File: config.mk
export PLATFORM = ihp-sg13g2
export DESIGN_NAME = fifo_burst_reader
export DESIGN_NICKNAME = d
export VERILOG_FILES = /design/src/rtl/fifo_burst_reader.sv
export SDC_FILE = /design/constraint.sdc
export NUM_CORES = 1
export LEC_CHECK = 0
export ABC_AREA = 1
export ABC_CLOCK_PERIOD_IN_PS = 3450
export BUFFER_PORTS_ARGS = -buffer_cell sg13g2_buf_2
export CAP_MARGIN = 10
export CORE_AREA = 18 18 146 149
export DETAILED_ROUTE_END_ITERATION = 8
export DIE_AREA = 0 0 164 167
export HOLD_SLACK_MARGIN = 0.12
export PLACE_DENSITY_LB_ADDON = 0.05
export RECOVER_POWER = 25
export SLEW_MARGIN = 20
export SYNTH_ARGS = -nofsm -noshare
export SYNTH_HDL_FRONTEND = slang
export SYNTH_SLANG_ARGS = --single-unit
File: constraint.sdc
create_clock -name clk_i -period 3.45 [get_ports clk_i]
set_input_delay 0.345 -clock clk_i [delete_from_list [all_inputs] [get_ports clk_i]]
set_output_delay 0.345 -clock clk_i [all_outputs]
set_load 0.05 [all_outputs]
File: src/rtl/fifo_burst_reader.sv
// Drains a show-ahead FIFO in framed bursts onto a valid/ready stream via a 2-entry skid buffer.
// Optional idle-timeout flush of partial bursts: define FIFO_BURST_READER_TIMEOUT_EN.
module fifo_burst_reader #(
  parameter int DWIDTH    = 32,
  parameter int AWIDTH    = 4,
  parameter int BURST_LEN = 8,
  parameter int TIMEOUT   = 64
) (
  input  logic              clk_i,
  input  logic              srst_i,
  input  logic [DWIDTH-1:0] fifo_q_i,
  input  logic              fifo_empty_i,
  input  logic [AWIDTH:0]   fifo_usedw_i,
  output logic              fifo_rdreq_o,
  output logic [DWIDTH-1:0] data_o,
  output logic              valid_o,
  input  logic              ready_i,
  output logic              sop_o,
  output logic              eop_o,
  output logic [AWIDTH:0]   burst_len_o,
  output logic [15:0]       burst_cnt_o
);

  localparam logic [AWIDTH:0] BURST_LEN_C = (AWIDTH+1)'(BURST_LEN);
  localparam logic [AWIDTH:0] ONE_C       = (AWIDTH+1)'(1);

  typedef enum logic [0:0] {
    IDLE  = 1'b0,
    BURST = 1'b1
  } state_t;

  state_t              state_r, state_s;
  logic [AWIDTH:0]     len_r, len_s;
  logic [AWIDTH:0]     pop_left_r, pop_left_s;
  logic                full_start_s;
  logic                timeout_s;
  logic                pop_s;
  logic                load_s;
  logic                in_sop_s;
  logic                in_eop_s;

  logic [DWIDTH-1:0]   spare_data_r;
  logic                spare_sop_r;
  logic                spare_eop_r;
  logic [AWIDTH:0]     spare_len_r;
  logic                spare_valid_r;

  assign full_start_s = (fifo_usedw_i >= BURST_LEN_C);

`ifdef FIFO_BURST_READER_TIMEOUT_EN
  localparam int TW = $clog2(TIMEOUT + 1);
  localparam logic [TW-1:0] TIMEOUT_LAST_C = TW'(TIMEOUT - 1);

  logic [TW-1:0] timer_r, timer_s;
  logic          counting_s;

  assign counting_s = (state_r == IDLE) && !fifo_empty_i && !full_start_s;
  assign timeout_s  = counting_s && (timer_r == TIMEOUT_LAST_C);

  // Idle timer: counts partial-occupancy cycles, clears on empty or burst start.
  always_comb begin
    timer_s = '0;
    if (counting_s && !timeout_s) begin
      timer_s = timer_r + TW'(1);
    end else begin
      timer_s = '0;
    end
  end

  // Idle timer register.
  always_ff @(posedge clk_i) begin
    if (srst_i) begin
      timer_r <= '0;
    end else begin
      timer_r <= timer_s;
    end
  end
`else
  assign timeout_s = 1'b0 && (TIMEOUT < 1);
`endif

  // Skid is free only when the spare slot is empty; keeps rdreq off the ready path.
  assign pop_s        = (state_r == BURST) && (pop_left_r != '0) && !fifo_empty_i && !spare_valid_r;
  assign fifo_rdreq_o = pop_s;
  assign in_sop_s     = (pop_left_r == len_r);
  assign in_eop_s     = (pop_left_r == ONE_C);
  assign load_s       = !valid_o || ready_i;

  // Next-state and burst counters.
  always_comb begin
    state_s    = state_r;
    len_s      = len_r;
    pop_left_s = pop_left_r;
    case (state_r)
      IDLE: begin
        if (full_start_s) begin
          state_s    = BURST;
          len_s      = BURST_LEN_C;
          pop_left_s = BURST_LEN_C;
        end else if (timeout_s) begin
          state_s    = BURST;
          len_s      = fifo_usedw_i;
          pop_left_s = fifo_usedw_i;
        end else begin
          state_s    = IDLE;
        end
      end
      BURST: begin
        if (pop_s) begin
          pop_left_s = pop_left_r - ONE_C;
          if (pop_left_r == ONE_C) begin
            state_s = IDLE;
          end else begin
            state_s = BURST;
          end
        end else begin
          state_s = BURST;
        end
      end
      default: begin
        state_s    = IDLE;
        len_s      = '0;
        pop_left_s = '0;
      end
    endcase
  end

  // State and burst counter registers.
  always_ff @(posedge clk_i) begin
    if (srst_i) begin
      state_r    <= IDLE;
      len_r      <= '0;
      pop_left_r <= '0;
    end else begin
      state_r    <= state_s;
      len_r      <= len_s;
      pop_left_r <= pop_left_s;
    end
  end

  // Output register plus spare slot; framing tags travel with each word.
  always_ff @(posedge clk_i) begin
    if (srst_i) begin
      data_o        <= '0;
      valid_o       <= 1'b0;
      sop_o         <= 1'b0;
      eop_o         <= 1'b0;
      burst_len_o   <= '0;
      spare_data_r  <= '0;
      spare_sop_r   <= 1'b0;
      spare_eop_r   <= 1'b0;
      spare_len_r   <= '0;
      spare_valid_r <= 1'b0;
      burst_cnt_o   <= 16'd0;
    end else begin
      if (load_s) begin
        if (spare_valid_r) begin
          data_o      <= spare_data_r;
          sop_o       <= spare_sop_r;
          eop_o       <= spare_eop_r;
          burst_len_o <= spare_len_r;
          valid_o     <= 1'b1;
        end else if (pop_s) begin
          data_o      <= fifo_q_i;
          sop_o       <= in_sop_s;
          eop_o       <= in_eop_s;
          burst_len_o <= len_r;
          valid_o     <= 1'b1;
        end else begin
          sop_o       <= 1'b0;
          eop_o       <= 1'b0;
          valid_o     <= 1'b0;
        end
      end
      // pop_s implies the spare is empty, so the two branches never collide.
      if (load_s && spare_valid_r) begin
        spare_valid_r <= 1'b0;
      end else if (!load_s && pop_s) begin
        spare_data_r  <= fifo_q_i;
        spare_sop_r   <= in_sop_s;
        spare_eop_r   <= in_eop_s;
        spare_len_r   <= len_r;
        spare_valid_r <= 1'b1;
      end
      if (valid_o && ready_i && eop_o) begin
        burst_cnt_o <= burst_cnt_o + 16'd1;
      end
    end
  end

endmodule

==> flow_summary.html, run 1 <==
<table>
<tr><th>Metric</th><th>Value</th></tr>
<tr><th colspan="2">Setup path</th></tr>
<tr><td>Type of the setup path with the least slack</td><td>reg2reg</td></tr>
<tr><td>Length in cells of the worst reg-to-reg path</td><td>9</td></tr>
<tr><td>Sort of element at the end of the critical path</td><td>flop</td></tr>
<tr><td>Kind of start point of the critical path</td><td>flop</td></tr>
<tr><td>Reg-to-Reg Start</td><td>spare_valid_r</td></tr>
<tr><td>Reg2Reg Setup Slack</td><td>1.68 ns</td></tr>
<tr><td>CP required</td><td>3.66 ns</td></tr>
<tr><td>Critical path data arrival time</td><td>1.98 ns</td></tr>
<tr><td>Critical path fanouts, max</td><td>8</td></tr>
<tr><td>Critical register-to-register path endpoint</td><td>spare_data_r[16]</td></tr>
<tr><th colspan="2">Placed design</th></tr>
<tr><td>Buffers added on ports</td><td>90</td></tr>
<tr><td>Placed wire-length estimate after detailed placement</td><td>10900 um</td></tr>
<tr><td>Weighted congestion reported at the end of routability-driven placement</td><td>0.4852</td></tr>
<tr><th colspan="2">Floorplan</th></tr>
<tr><td>Initial core utilization</td><td>47.60%</td></tr>
<tr><td>Placeable core area</td><td>16410 um2</td></tr>
<tr><td>Floorplan die height</td><td>167 um</td></tr>
<tr><td>Die extent in x</td><td>164 um</td></tr>
<tr><td>Placement row count</td><td>34</td></tr>
<tr><td>Number of ports placed on the die boundary</td><td>98</td></tr>
<tr><td>Overall die area</td><td>27390 um2</td></tr>
<tr><td>Taps Inserted</td><td>0</td></tr>
<tr><th colspan="2">Route</th></tr>
<tr><td>Via/cell ratio</td><td>5.145</td></tr>
<tr><td>DR DRC count</td><td>0</td></tr>
<tr><td>Wl on Metal2</td><td>7791 um</td></tr>
<tr><td>Average wire length per cell after detail routing</td><td>19.62 um</td></tr>
<tr><td>Router iterations before antenna repair</td><td>4</td></tr>
<tr><td>Initial DRC Count</td><td>124</td></tr>
<tr><td>Number of vias in the routed layout</td><td>3581</td></tr>
<tr><td>Metal3 routed wirelength</td><td>5753 um</td></tr>
<tr><td>Drt total wl</td><td>13660 um</td></tr>
<tr><td>Metal4 wire len</td><td>109 um</td></tr>
<tr><td>Remaining number of nets flagged by the antenna check after routing</td><td>0</td></tr>
<tr><th colspan="2">Worst hold path</th></tr>
<tr><td>Hold Path Cell Cnt</td><td>3</td></tr>
<tr><td>Type of the tightest min-delay check</td><td>in2reg</td></tr>
<tr><td>Worst Min Path Start</td><td>fifo_q_i[20]</td></tr>
<tr><td>WHS Endpoint</td><td>spare_data_r[20]</td></tr>
<tr><th colspan="2">Global route</th></tr>
<tr><td>Antenna violations before repair</td><td>0</td></tr>
<tr><td>Vias in the first global route</td><td>3749</td></tr>
<tr><td>Wire length of the first global-routing pass</td><td>22190 um</td></tr>
<tr><td>Largest net degree at the start of global routing</td><td>17</td></tr>
<tr><td>GRT Residual Overflow</td><td>0</td></tr>
<tr><td>GRT Resource Usage Total</td><td>6.951%</td></tr>
<tr><th colspan="2">Timing</th></tr>
<tr><td>Pins over their fanout limit</td><td>1</td></tr>
<tr><td>Highest achievable clock rate</td><td>564.3 MHz</td></tr>
<tr><td>Setup_tns</td><td>0 ns</td></tr>
<tr><td>Slew Limit Fails</td><td>0</td></tr>
<tr><td>Setup repair after global routing missed its margin</td><td>no</td></tr>
<tr><td>Clock skew after layout</td><td>0.003216 ns</td></tr>
<tr><td>Final critical path time including I/O delays and setup</td><td>1.772 ns</td></tr>
<tr><td>Final period utilization</td><td>51.36%</td></tr>
<tr><td>Number of setup violations in the final report</td><td>0</td></tr>
<tr><td>Final number of hold-violating endpoints</td><td>0</td></tr>
<tr><td>Slew Limit Headroom</td><td>87.05%</td></tr>
<tr><td>Tightest Pin Transition</td><td>0.3248 ns</td></tr>
<tr><th colspan="2">Pwr</th></tr>
<tr><td>Switching power of the nets</td><td>410.7 uW</td></tr>
<tr><td>Fraction of power consumed by the clock network</td><td>26.1%</td></tr>
<tr><td>Leakage component of the power</td><td>451.8 nW</td></tr>
<tr><td>Design internal power</td><td>1.941 mW</td></tr>
<tr><td>PwrDens</td><td>241.6 nW/um2</td></tr>
<tr><td>Post-layout total power</td><td>2.352 mW</td></tr>
<tr><td>Share of power burned in registers</td><td>66.1%</td></tr>
<tr><td>Worst ir drop on vdd</td><td>4742 uV</td></tr>
<tr><td>Combinational share of power</td><td>7.9%</td></tr>
<tr><td>Switching fraction of total power</td><td>17.46%</td></tr>
<tr><th colspan="2">CTS</th></tr>
<tr><td>Total of cells resized after clock tree synthesis</td><td>0</td></tr>
<tr><td>Clock Tree Buf Depth</td><td>2</td></tr>
<tr><td>Source-to-sink clock delay at the later pin of the worst-skew pair</td><td>0.33 ns</td></tr>
<tr><td>Number of buffers created by CTS</td><td>17</td></tr>
<tr><td>Setup Buffers After CTS</td><td>0</td></tr>
<tr><td>CTS tree</td><td>built</td></tr>
<tr><td>Max H-tree Level</td><td>4</td></tr>
<tr><td>Post-CTS Hold Fix Bufs</td><td>0</td></tr>
<tr><td>Clock root buffer</td><td>sg13g2_buf_4</td></tr>
<tr><td>Clock slew at the register clock pins of the worst setup and hold paths</td><td>0.04 ns</td></tr>
<tr><td>Clock sink count</td><td>95</td></tr>
<tr><th colspan="2">Finish</th></tr>
<tr><td>Synth-to-layout area growth</td><td>24.65%</td></tr>
<tr><td>Number of inserted diodes</td><td>0</td></tr>
<tr><td>Final cell utilization of the core</td><td>59.33%</td></tr>
<tr><td>Most common cell after layout, fill and taps aside</td><td>sg13g2_a21oi_1</td></tr>
<tr><td>Fraction of final layout cells with drive strength greater than 1</td><td>11.93%</td></tr>
<tr><td>Most frequent cells in the layout</td><td>111 x sg13g2_a21oi_1, 95 x sg13g2_dfrbpq_1, 95 x sg13g2_tiehi</td></tr>
<tr><td>Post-layout net count</td><td>738</td></tr>
<tr><td>Fillers</td><td>931</td></tr>
<tr><th colspan="2">Status</th></tr>
<tr><td>Violated checks</td><td>fanout limit</td></tr>
<tr><td>Status</td><td>finished with violations</td></tr>
<tr><th colspan="2">Job</th></tr>
<tr><td>Max-cap viol count</td><td>0</td></tr>
<tr><th colspan="2">Logic synthesis</th></tr>
<tr><td>Post-synthesis instance area</td><td>7811 um2</td></tr>
<tr><td>Count of cell types in the netlist</td><td>20</td></tr>
<tr><td>Dominant cells by area after synthesis</td><td>sg13g2_dfrbpq_1 60%, sg13g2_a21oi_1 13%, sg13g2_o21ai_1 8.6%</td></tr>
<tr><td>Mean post-synth cell area</td><td>16.17 um2</td></tr>
<tr><td>Post-synth top area share</td><td>59.58%</td></tr>
<tr><td>Dominant cell type by area after synthesis</td><td>sg13g2_dfrbpq_1</td></tr>
<tr><td>Flip-flop and latch count after synthesis</td><td>95</td></tr>
<tr><td>Synthesized instance count</td><td>483</td></tr>
<tr><td>Synth warnings</td><td>1</td></tr>
<tr><td>Sequential fraction of the synthesis area</td><td>59.58%</td></tr>
</table>
## routing by layer
metal | part of all wire [%] | GRT usage [%]
Metal2 | 57 | 17.98
Metal4 | 0.80 | 0
Metal3 | 42 | 10.56
Metal5 | 0 | 0
## layout make-up
type | instances | area, um2 | share of cell area [%]
flip-flops and latches | 95 | 4654 | 47.80
multi-input cells | 297 | 2587 | 26.57
repair buffers | 135 | 1096 | 11.26
tie cells | 99 | 718.5 | 7.380
clock buffers | 17 | 391.9 | 4.025
inverters | 52 | 283.0 | 2.907
clock inverters | 1 | 5.443 | 0.05591
## per-stage QoR
step           hold slack, ns  instance area [um2]  setup WS, ns  instances
4_1_cts                0.1799                 9787         1.657        696
3_5_place_dp           0.2994                 9390         1.534        678
3_3_place_gp           0.2886                 9390         1.593        678
5_1_grt                0.1713                 9736         1.407        696
6_report               0.1946                 9736         1.678        696
2_1_floorplan          0.2764                 8515         1.898        580
## kinds of logic after synthesis
group           synth area share (%)
buf+inv                        7.062
compound gates                 21.49
simple gates                   11.50
other cells                   0.1858
flops                          59.58
xor+xnor                      0.1858
## state kept, by name, summed over array words and instances, names as in the netlist, 5 cells and up
signal,count
pop_left_r,5
burst_cnt_o,16
spare_data_r,32
data_o,32
## power groups by stage
stage | Combinational (mW) | Sequential (mW) | Clock [mW]
CTS | 0.190 | 1.55 | 0.632
floorplan | 0.0814 | 1.62 | 0
detailed placement | 0.189 | 1.57 | 0
global route | 0.204 | 1.56 | 0.675
global placement | 0.187 | 1.57 | 0
finish | 0.185 | 1.55 | 0.613
## critical path, stage by stage (launching register included)
cell and delay [ns]:
sg13g2_dfrbpq_1 0.25, sg13g2_nor3_1 0.17, sg13g2_nand2_1 0.12, sg13g2_nor2_1 0.28, sg13g2_buf_1 0.22, sg13g2_buf_1 0.16
sg13g2_buf_1 0.15, sg13g2_buf_1 0.16, sg13g2_o21ai_1 0.08, sg13g2_a21oi_1 0.07
## cells in the mapped netlist (all sizes together)
master	count
inv	52
nand2	19
a21oi	111
nor2	56
tielo	1
dfrbpq	95
tiehi	1
nor4	1
nand2b	4
and3	1
xnor2	1
buf	37
nand4	2
o21ai	74
nor3	17
and2	2
nor2b	5
nand3	4
## how the worst max path moves through the flow
stage,startpoint,endpoint,slack [ns],cells past startpoint
3_3_place_gp,fifo_empty_i,spare_data_r[16],1.59,10
3_5_place_dp,fifo_empty_i,spare_data_r[16],1.53,10
5_1_grt,spare_valid_r,spare_data_r[18],1.41,9
4_1_cts,spare_valid_r,spare_data_r[16],1.66,9
2_1_floorplan,valid_o,burst_cnt_o[13],1.90,9
6_report,spare_valid_r,spare_data_r[16],1.68,9
Note: power is estimated with default switching activity, not from simulation.
==> inputs of run 2 (changes only) <==
ABC_CLOCK_PERIOD_IN_PS = 1800   (was 3450)
clock period = 1.8 ns   (was 3.45 ns; I/O delays follow)
==> run 2 against run 1 <==
The run still ends with fanout limit unresolved. Total power grew 94%. Clock power grew 91%. Wire length grew 2.9%. Sequential power grew 92%. Final cell count grew 5.3%. Critical endpoint is now burst_cnt_o[13]. Highest routed layer unchanged.
==> flow_summary.html, run 2 (same netlist as run 1, synthesis figures left out) <==
<table>
<tr><th>Metric</th><th>Value</th></tr>
<tr><th colspan="2">Status</th></tr>
<tr><td>Status</td><td>finished with violations</td></tr>
<tr><td>Violated checks</td><td>fanout limit</td></tr>
<tr><th colspan="2">Route</th></tr>
<tr><td>Remaining number of nets flagged by the antenna check after routing</td><td>0</td></tr>
<tr><td>Initial DRC Count</td><td>123</td></tr>
<tr><td>Via/cell ratio</td><td>5.079</td></tr>
<tr><td>DR DRC count</td><td>0</td></tr>
<tr><td>Number of vias in the routed layout</td><td>3723</td></tr>
<tr><td>Router iterations before antenna repair</td><td>4</td></tr>
<tr><td>Drt total wl</td><td>14050 um</td></tr>
<tr><td>Average wire length per cell after detail routing</td><td>19.17 um</td></tr>
<tr><th colspan="2">Pwr</th></tr>
<tr><td>Share of power burned in registers</td><td>65.4%</td></tr>
<tr><td>PwrDens</td><td>440.7 nW/um2</td></tr>
<tr><td>Combinational share of power</td><td>8.9%</td></tr>
<tr><td>Leakage component of the power</td><td>427.6 nW</td></tr>
<tr><td>Switching power of the nets</td><td>790.8 uW</td></tr>
<tr><td>Worst ir drop on vdd</td><td>5468 uV</td></tr>
<tr><td>Fraction of power consumed by the clock network</td><td>25.7%</td></tr>
<tr><td>Switching fraction of total power</td><td>17.36%</td></tr>
<tr><td>Design internal power</td><td>3.763 mW</td></tr>
<tr><th colspan="2">Finish</th></tr>
<tr><td>Number of inserted diodes</td><td>0</td></tr>
<tr><td>Fraction of final layout cells with drive strength greater than 1</td><td>11.19%</td></tr>
<tr><td>Most common cell after layout, fill and taps aside</td><td>sg13g2_a21oi_1</td></tr>
<tr><td>Synth-to-layout area growth</td><td>32.29%</td></tr>
<tr><td>Leading registers by flop count</td><td>data_o x32, spare_data_r x32, burst_cnt_o x16</td></tr>
<tr><td>Post-layout net count</td><td>775</td></tr>
<tr><td>Fillers</td><td>896</td></tr>
<tr><td>Most frequent cells in the layout</td><td>111 x sg13g2_a21oi_1, 95 x sg13g2_dfrbpq_1, 95 x sg13g2_tiehi</td></tr>
<tr><td>Number of standard cells in the final layout excluding fillers</td><td>733</td></tr>
<tr><th colspan="2">CTS</th></tr>
<tr><td>Number of buffers created by CTS</td><td>17</td></tr>
<tr><td>CTS tree</td><td>built</td></tr>
<tr><td>Clock Tree Buf Depth</td><td>2</td></tr>
<tr><td>Source-to-sink clock delay at the later pin of the worst-skew pair</td><td>0.33 ns</td></tr>
<tr><td>Clock sink count</td><td>95</td></tr>
<tr><td>Post-CTS Hold Fix Bufs</td><td>34</td></tr>
<tr><td>Clock root buffer</td><td>sg13g2_buf_4</td></tr>
<tr><td>Setup Buffers After CTS</td><td>0</td></tr>
<tr><td>Clock slew at the register clock pins of the worst setup and hold paths</td><td>0.04 ns</td></tr>
<tr><td>Total of cells resized after clock tree synthesis</td><td>0</td></tr>
<tr><td>Max H-tree Level</td><td>4</td></tr>
<tr><th colspan="2">Floorplan</th></tr>
<tr><td>Placement row count</td><td>34</td></tr>
<tr><td>Floorplan die height</td><td>167 um</td></tr>
<tr><td>Taps Inserted</td><td>0</td></tr>
<tr><td>Number of ports placed on the die boundary</td><td>98</td></tr>
<tr><td>Die extent in x</td><td>164 um</td></tr>
<tr><td>Overall die area</td><td>27390 um2</td></tr>
<tr><td>Initial core utilization</td><td>47.60%</td></tr>
<tr><td>Placeable core area</td><td>16410 um2</td></tr>
<tr><th colspan="2">Setup path</th></tr>
<tr><td>Kind of start point of the critical path</td><td>flop</td></tr>
<tr><td>CP required</td><td>2.00 ns</td></tr>
<tr><td>Type of the setup path with the least slack</td><td>reg2reg</td></tr>
<tr><td>Reg2Reg Setup Slack</td><td>0.19 ns</td></tr>
<tr><td>Critical path data arrival time</td><td>1.81 ns</td></tr>
<tr><td>Maximum cell stage delay along the critical path</td><td>0.25 ns</td></tr>
<tr><td>Length in cells of the worst reg-to-reg path</td><td>9</td></tr>
<tr><td>Crit-path cells</td><td>nand3_1, nor2_2, nand4_1, nor3_2, nand4_1, nor2_1, and2_1, nor2_1, nor3_1</td></tr>
<tr><td>CP Launch Point</td><td>valid_o</td></tr>
<tr><td>Critical path fanouts, max</td><td>4</td></tr>
<tr><td>Worst path slowest cell</td><td>sg13g2_nand4_1</td></tr>
<tr><td>Critical register-to-register path endpoint</td><td>burst_cnt_o[13]</td></tr>
<tr><td>Reg-to-Reg Start</td><td>valid_o</td></tr>
<tr><td>Sort of element at the end of the critical path</td><td>flop</td></tr>
<tr><th colspan="2">Timing</th></tr>
<tr><td>Slew Limit Fails</td><td>0</td></tr>
<tr><td>Final period utilization</td><td>89.42%</td></tr>
<tr><td>Setup_tns</td><td>0 ns</td></tr>
<tr><td>Number of setup violations in the final report</td><td>0</td></tr>
<tr><td>Pins over their fanout limit</td><td>1</td></tr>
<tr><td>Tightest Pin Transition</td><td>0.2453 ns</td></tr>
<tr><td>Setup repair after global routing missed its margin</td><td>no</td></tr>
<tr><td>Final critical path time including I/O delays and setup</td><td>1.609 ns</td></tr>
<tr><td>Final number of hold-violating endpoints</td><td>0</td></tr>
<tr><td>Clock skew after layout</td><td>0.003389 ns</td></tr>
<tr><td>Highest achievable clock rate</td><td>621.3 MHz</td></tr>
<tr><td>Slew Limit Headroom</td><td>90.22%</td></tr>
<tr><th colspan="2">Placed design</th></tr>
<tr><td>Number of cells after detailed placement</td><td>681</td></tr>
<tr><td>Weighted congestion reported at the end of routability-driven placement</td><td>0.4864</td></tr>
<tr><td>Buffers added on ports</td><td>90</td></tr>
<tr><td>Placed wire-length estimate after detailed placement</td><td>10790 um</td></tr>
<tr><th colspan="2">Worst hold path</th></tr>
<tr><td>Type of the tightest min-delay check</td><td>in2reg</td></tr>
<tr><td>WHS Endpoint</td><td>spare_valid_r</td></tr>
<tr><td>Worst Min Path Start</td><td>ready_i</td></tr>
<tr><td>Hold Path Cell Cnt</td><td>4</td></tr>
<tr><th colspan="2">Global route</th></tr>
<tr><td>Vias in the first global route</td><td>3881</td></tr>
<tr><td>GRT Resource Usage Total</td><td>7.158%</td></tr>
<tr><td>Antenna violations before repair</td><td>0</td></tr>
<tr><td>Largest net degree at the start of global routing</td><td>17</td></tr>
<tr><td>GRT Residual Overflow</td><td>0</td></tr>
<tr><td>Wire length of the first global-routing pass</td><td>22810 um</td></tr>
<tr><th colspan="2">Job</th></tr>
<tr><td>Max-cap viol count</td><td>0</td></tr>
</table>
==> run 2: critical path: cells and delay by family (launching register included) <==
kind,cells,cell delay (ns)
and+or+nand+nor,9,1.27
DFF,1,0.20
==> run 2: how the worst max path moves through the flow <==
stage,to,slack [ns],cells after the start
floorplan,burst_cnt_o[13],0.25,9
global placement,burst_cnt_o[15],0.25,10
detailed placement,burst_cnt_o[13],0.17,10
CTS,burst_cnt_o[13],0.21,9
global route,burst_cnt_o[13],0.006,9
finish,burst_cnt_o[13],0.19,9
==> run 2: area by class of cell <==
type	instances	area (um2)	area share, %
clock buffers	17	391.9	3.793
clock inverters	1	5.443	0.05268
inverters	52	283.0	2.739
multi-input cells	297	2591	25.07
flip-flops and latches	95	4654	45.04
tie cells	99	718.5	6.953
repair buffers	172	1689	16.35
==> run 2: power groups by stage <==
stage	Clock [mW]	Sequential, mW	Combinational [mW]
floorplan	0	3.10	0.156
global placement	0	3.01	0.365
detailed placement	0	3.01	0.369
CTS	1.21	2.98	0.415
global route	1.29	2.98	0.446
finish	1.17	2.98	0.404
==> run 2: through the flow <==
stage               util [%]  power (mW)  cell area [um2]  setup slack (ns)  hold slack [ns]
detailed placement     57.53       3.380             9440            0.1675           0.2962
finish                 62.97       4.554            10330            0.1905           0.1347
CTS                    63.33       4.608            10390            0.2087           0.1219
floorplan                  -       3.256             8515            0.2480           0.2764
global placement       57.53       3.374             9440            0.2465           0.2901
global route           62.97       4.716            10330          0.005730           0.1221
==> run 2: layer usage <==
layer	up-vias	GRT usage (%)	routed length, um	part of all wire, %
Metal3	49	10.78	5748	41
Metal5	-	0	0	0
Metal1	2079	-	-	-
Metal4	0	0.09782	224	1.6
Metal2	1595	18.54	8076	57
==> inputs of run 3 (changes only) <==
GPL_TIMING_DRIVEN = 0   (was unset)
==> run 3 against run 2 <==
The flow still finishes with violations (fanout limit). Total power grew 0.42%. Global-route usage grew 1.1 points. Hold slack gained 0.017 ns. Clock power is essentially flat. Final cell count grew 2.6%. Sequential power is essentially flat. Critical path depth grew 3. Setup slack lost 0.031 ns. Sequential share of layout area shrank 0.49 points. Combinational power grew 4%. Non-clock buffer count grew 19.
==> flow_summary.html, run 3 (same netlist as run 1, synthesis figures left out) <==
<table>
<tr><th>Metric</th><th>Value</th></tr>
<tr><th colspan="2">Timing</th></tr>
<tr><td>Slew Limit Fails</td><td>0</td></tr>
<tr><td>Number of setup violations in the final report</td><td>0</td></tr>
<tr><td>Slew Limit Headroom</td><td>90.02%</td></tr>
<tr><td>Highest achievable clock rate</td><td>609.5 MHz</td></tr>
<tr><td>Setup repair after global routing missed its margin</td><td>no</td></tr>
<tr><td>Final critical path time including I/O delays and setup</td><td>1.641 ns</td></tr>
<tr><td>Tightest Pin Transition</td><td>0.2502 ns</td></tr>
<tr><td>Final number of hold-violating endpoints</td><td>0</td></tr>
<tr><td>Clock skew after layout</td><td>0.006480 ns</td></tr>
<tr><td>Setup_tns</td><td>0 ns</td></tr>
<tr><td>Pins over their fanout limit</td><td>1</td></tr>
<tr><td>Final period utilization</td><td>91.14%</td></tr>
<tr><th colspan="2">Floorplan</th></tr>
<tr><td>Initial core utilization</td><td>47.60%</td></tr>
<tr><td>Taps Inserted</td><td>0</td></tr>
<tr><td>Floorplan die height</td><td>167 um</td></tr>
<tr><td>Placeable core area</td><td>16410 um2</td></tr>
<tr><td>Placement row count</td><td>34</td></tr>
<tr><td>Overall die area</td><td>27390 um2</td></tr>
<tr><td>Number of ports placed on the die boundary</td><td>98</td></tr>
<tr><td>Die extent in x</td><td>164 um</td></tr>
<tr><th colspan="2">Setup path</th></tr>
<tr><td>Critical path data arrival time</td><td>1.85 ns</td></tr>
<tr><td>CP required</td><td>2.01 ns</td></tr>
<tr><td>Sort of element at the end of the critical path</td><td>flop</td></tr>
<tr><td>Kind of start point of the critical path</td><td>flop</td></tr>
<tr><td>Type of the setup path with the least slack</td><td>reg2reg</td></tr>
<tr><td>Critical path fanouts, max</td><td>8</td></tr>
<tr><th colspan="2">CTS</th></tr>
<tr><td>Clock slew at the register clock pins of the worst setup and hold paths</td><td>0.03 ns</td></tr>
<tr><td>CTS tree</td><td>built</td></tr>
<tr><td>Clock root buffer</td><td>sg13g2_buf_4</td></tr>
<tr><td>Source-to-sink clock delay at the later pin of the worst-skew pair</td><td>0.34 ns</td></tr>
<tr><td>Max H-tree Level</td><td>4</td></tr>
<tr><td>Clock sink count</td><td>95</td></tr>
<tr><td>Setup Buffers After CTS</td><td>0</td></tr>
<tr><td>Clock Tree Buf Depth</td><td>2</td></tr>
<tr><td>Number of buffers created by CTS</td><td>17</td></tr>
<tr><th colspan="2">Placed design</th></tr>
<tr><td>Weighted congestion reported at the end of routability-driven placement</td><td>0.4845</td></tr>
<tr><td>Placed wire-length estimate after detailed placement</td><td>12800 um</td></tr>
<tr><td>Buffers added on ports</td><td>89</td></tr>
<tr><th colspan="2">Route</th></tr>
<tr><td>Average wire length per cell after detail routing</td><td>21.78 um</td></tr>
<tr><td>Via/cell ratio</td><td>5.138</td></tr>
<tr><td>DR DRC count</td><td>0</td></tr>
<tr><td>Router iterations before antenna repair</td><td>4</td></tr>
<tr><td>Drt total wl</td><td>16380 um</td></tr>
<tr><td>Number of vias in the routed layout</td><td>3864</td></tr>
<tr><td>Remaining number of nets flagged by the antenna check after routing</td><td>0</td></tr>
<tr><td>Initial DRC Count</td><td>172</td></tr>
<tr><th colspan="2">Global route</th></tr>
<tr><td>Largest net degree at the start of global routing</td><td>17</td></tr>
<tr><td>GRT Residual Overflow</td><td>0</td></tr>
<tr><td>Antenna violations before repair</td><td>0</td></tr>
<tr><td>GRT Resource Usage Total</td><td>8.290%</td></tr>
<tr><td>Vias in the first global route</td><td>4106</td></tr>
<tr><td>Wire length of the first global-routing pass</td><td>25920 um</td></tr>
<tr><th colspan="2">Pwr</th></tr>
<tr><td>Leakage component of the power</td><td>418.1 nW</td></tr>
<tr><td>Worst ir drop on vdd</td><td>5079 uV</td></tr>
<tr><td>PwrDens</td><td>437.7 nW/um2</td></tr>
<tr><td>Post-layout total power</td><td>4.573 mW</td></tr>
<tr><th colspan="2">Finish</th></tr>
<tr><td>Synth-to-layout area growth</td><td>33.75%</td></tr>
<tr><td>Fraction of final layout cells with drive strength greater than 1</td><td>10.64%</td></tr>
<tr><td>Number of inserted diodes</td><td>0</td></tr>
<tr><td>Post-layout net count</td><td>794</td></tr>
<tr><td>Most frequent cells in the layout</td><td>111 x sg13g2_a21oi_1, 97 x sg13g2_buf_1, 95 x sg13g2_dfrbpq_1, 95 x sg13g2_tiehi, 74 x sg13g2_o21ai_1</td></tr>
<tr><td>Leading registers by flop count</td><td>data_o x32, spare_data_r x32, burst_cnt_o x16</td></tr>
<tr><td>Most common cell after layout, fill and taps aside</td><td>sg13g2_a21oi_1</td></tr>
<tr><th colspan="2">Worst hold path</th></tr>
<tr><td>Type of the tightest min-delay check</td><td>in2reg</td></tr>
<tr><th colspan="2">Job</th></tr>
<tr><td>Max-cap viol count</td><td>0</td></tr>
<tr><th colspan="2">Status</th></tr>
<tr><td>Violated checks</td><td>fanout limit</td></tr>
<tr><td>Status</td><td>finished with violations</td></tr>
</table>
-- run 3: changes by cell type in the layout (fill, tap and decap cells not counted), sizes merged --
cell,delta
buf,+19
-- run 3: area by class of cell --
class,instances,area (um2)
fill,906,5962
sequential,95,4654
multi-input combinational,297,2591
timing repair buffer,154,1535
tie,99,718.5
clock buffer,17,391.9
inverter,52,283.0
buffer,37,268.5
clock inverter,1,5.443
-- run 3: layer usage --
layer / vias to the layer above / track usage (%) / wire, um
Metal5: - / 0 / 0
Metal3: 56 / 12.56 / 6876
Metal4: 0 / 0.1141 / 456
Metal2: 1691 / 21.37 / 9042
Metal1: 2117 / - / -
-- run 3: report_power, final --
part	internal, mW	total (mW)	switching (mW)
Combinational	0.142	0.419	0.277
Clock	0.672	1.17	0.502
Sequential	2.95	2.98	0.0277
Total	3.77	4.57	0.807
-- run 3: path summary, 6_finish.rpt --
path	endpoint	start	depth (start not counted)	slack [ns]
worst max-delay path	data_o[27]	spare_valid_r	12	0.16
worst min-delay path	spare_valid_r	ready_i	4	0.15
worst max register to register	data_o[27]	spare_valid_r	12	0.16
worst min register to register	state_r	state_r	2	0.32
-- run 3: timing repair --
action | 4_1_cts | 5_1_grt
hold buffers | 34 | 0
gates resized for setup | 0 | 2
hold endpoints to repair | 64 | 0
setup endpoints to repair | 0 | 24
-- run 3: stage by stage --
stage	cells	instance area [um2]	hold slack (ns)	setup slack, ns	util [%]
3_5_place_dp	700	9547	0.3070	0.02417	58.18
5_1_grt	752	10450	0.1462	0.002463	63.67
6_report	752	10450	0.1518	0.1594	63.67
3_3_place_gp	669	9322	0.2901	0.2143	56.81
4_1_cts	752	10500	0.1375	0.01252	63.99
2_1_floorplan	580	8515	0.2764	0.2480	-
-- run 3: worst max-delay path, stage by stage (launching register included) --
cell and delay, ns:
sg13g2_dfrbpq_1 0.17, sg13g2_buf_1 0.13, sg13g2_nor3_1 0.16, sg13g2_nand2_1 0.12, sg13g2_nand2b_1 0.07, sg13g2_nand2_1 0.05, sg13g2_inv_1 0.06, sg13g2_buf_1 0.13
sg13g2_buf_2 0.16, sg13g2_buf_1 0.14, sg13g2_buf_2 0.16, sg13g2_o21ai_1 0.08, sg13g2_a21oi_1 0.07
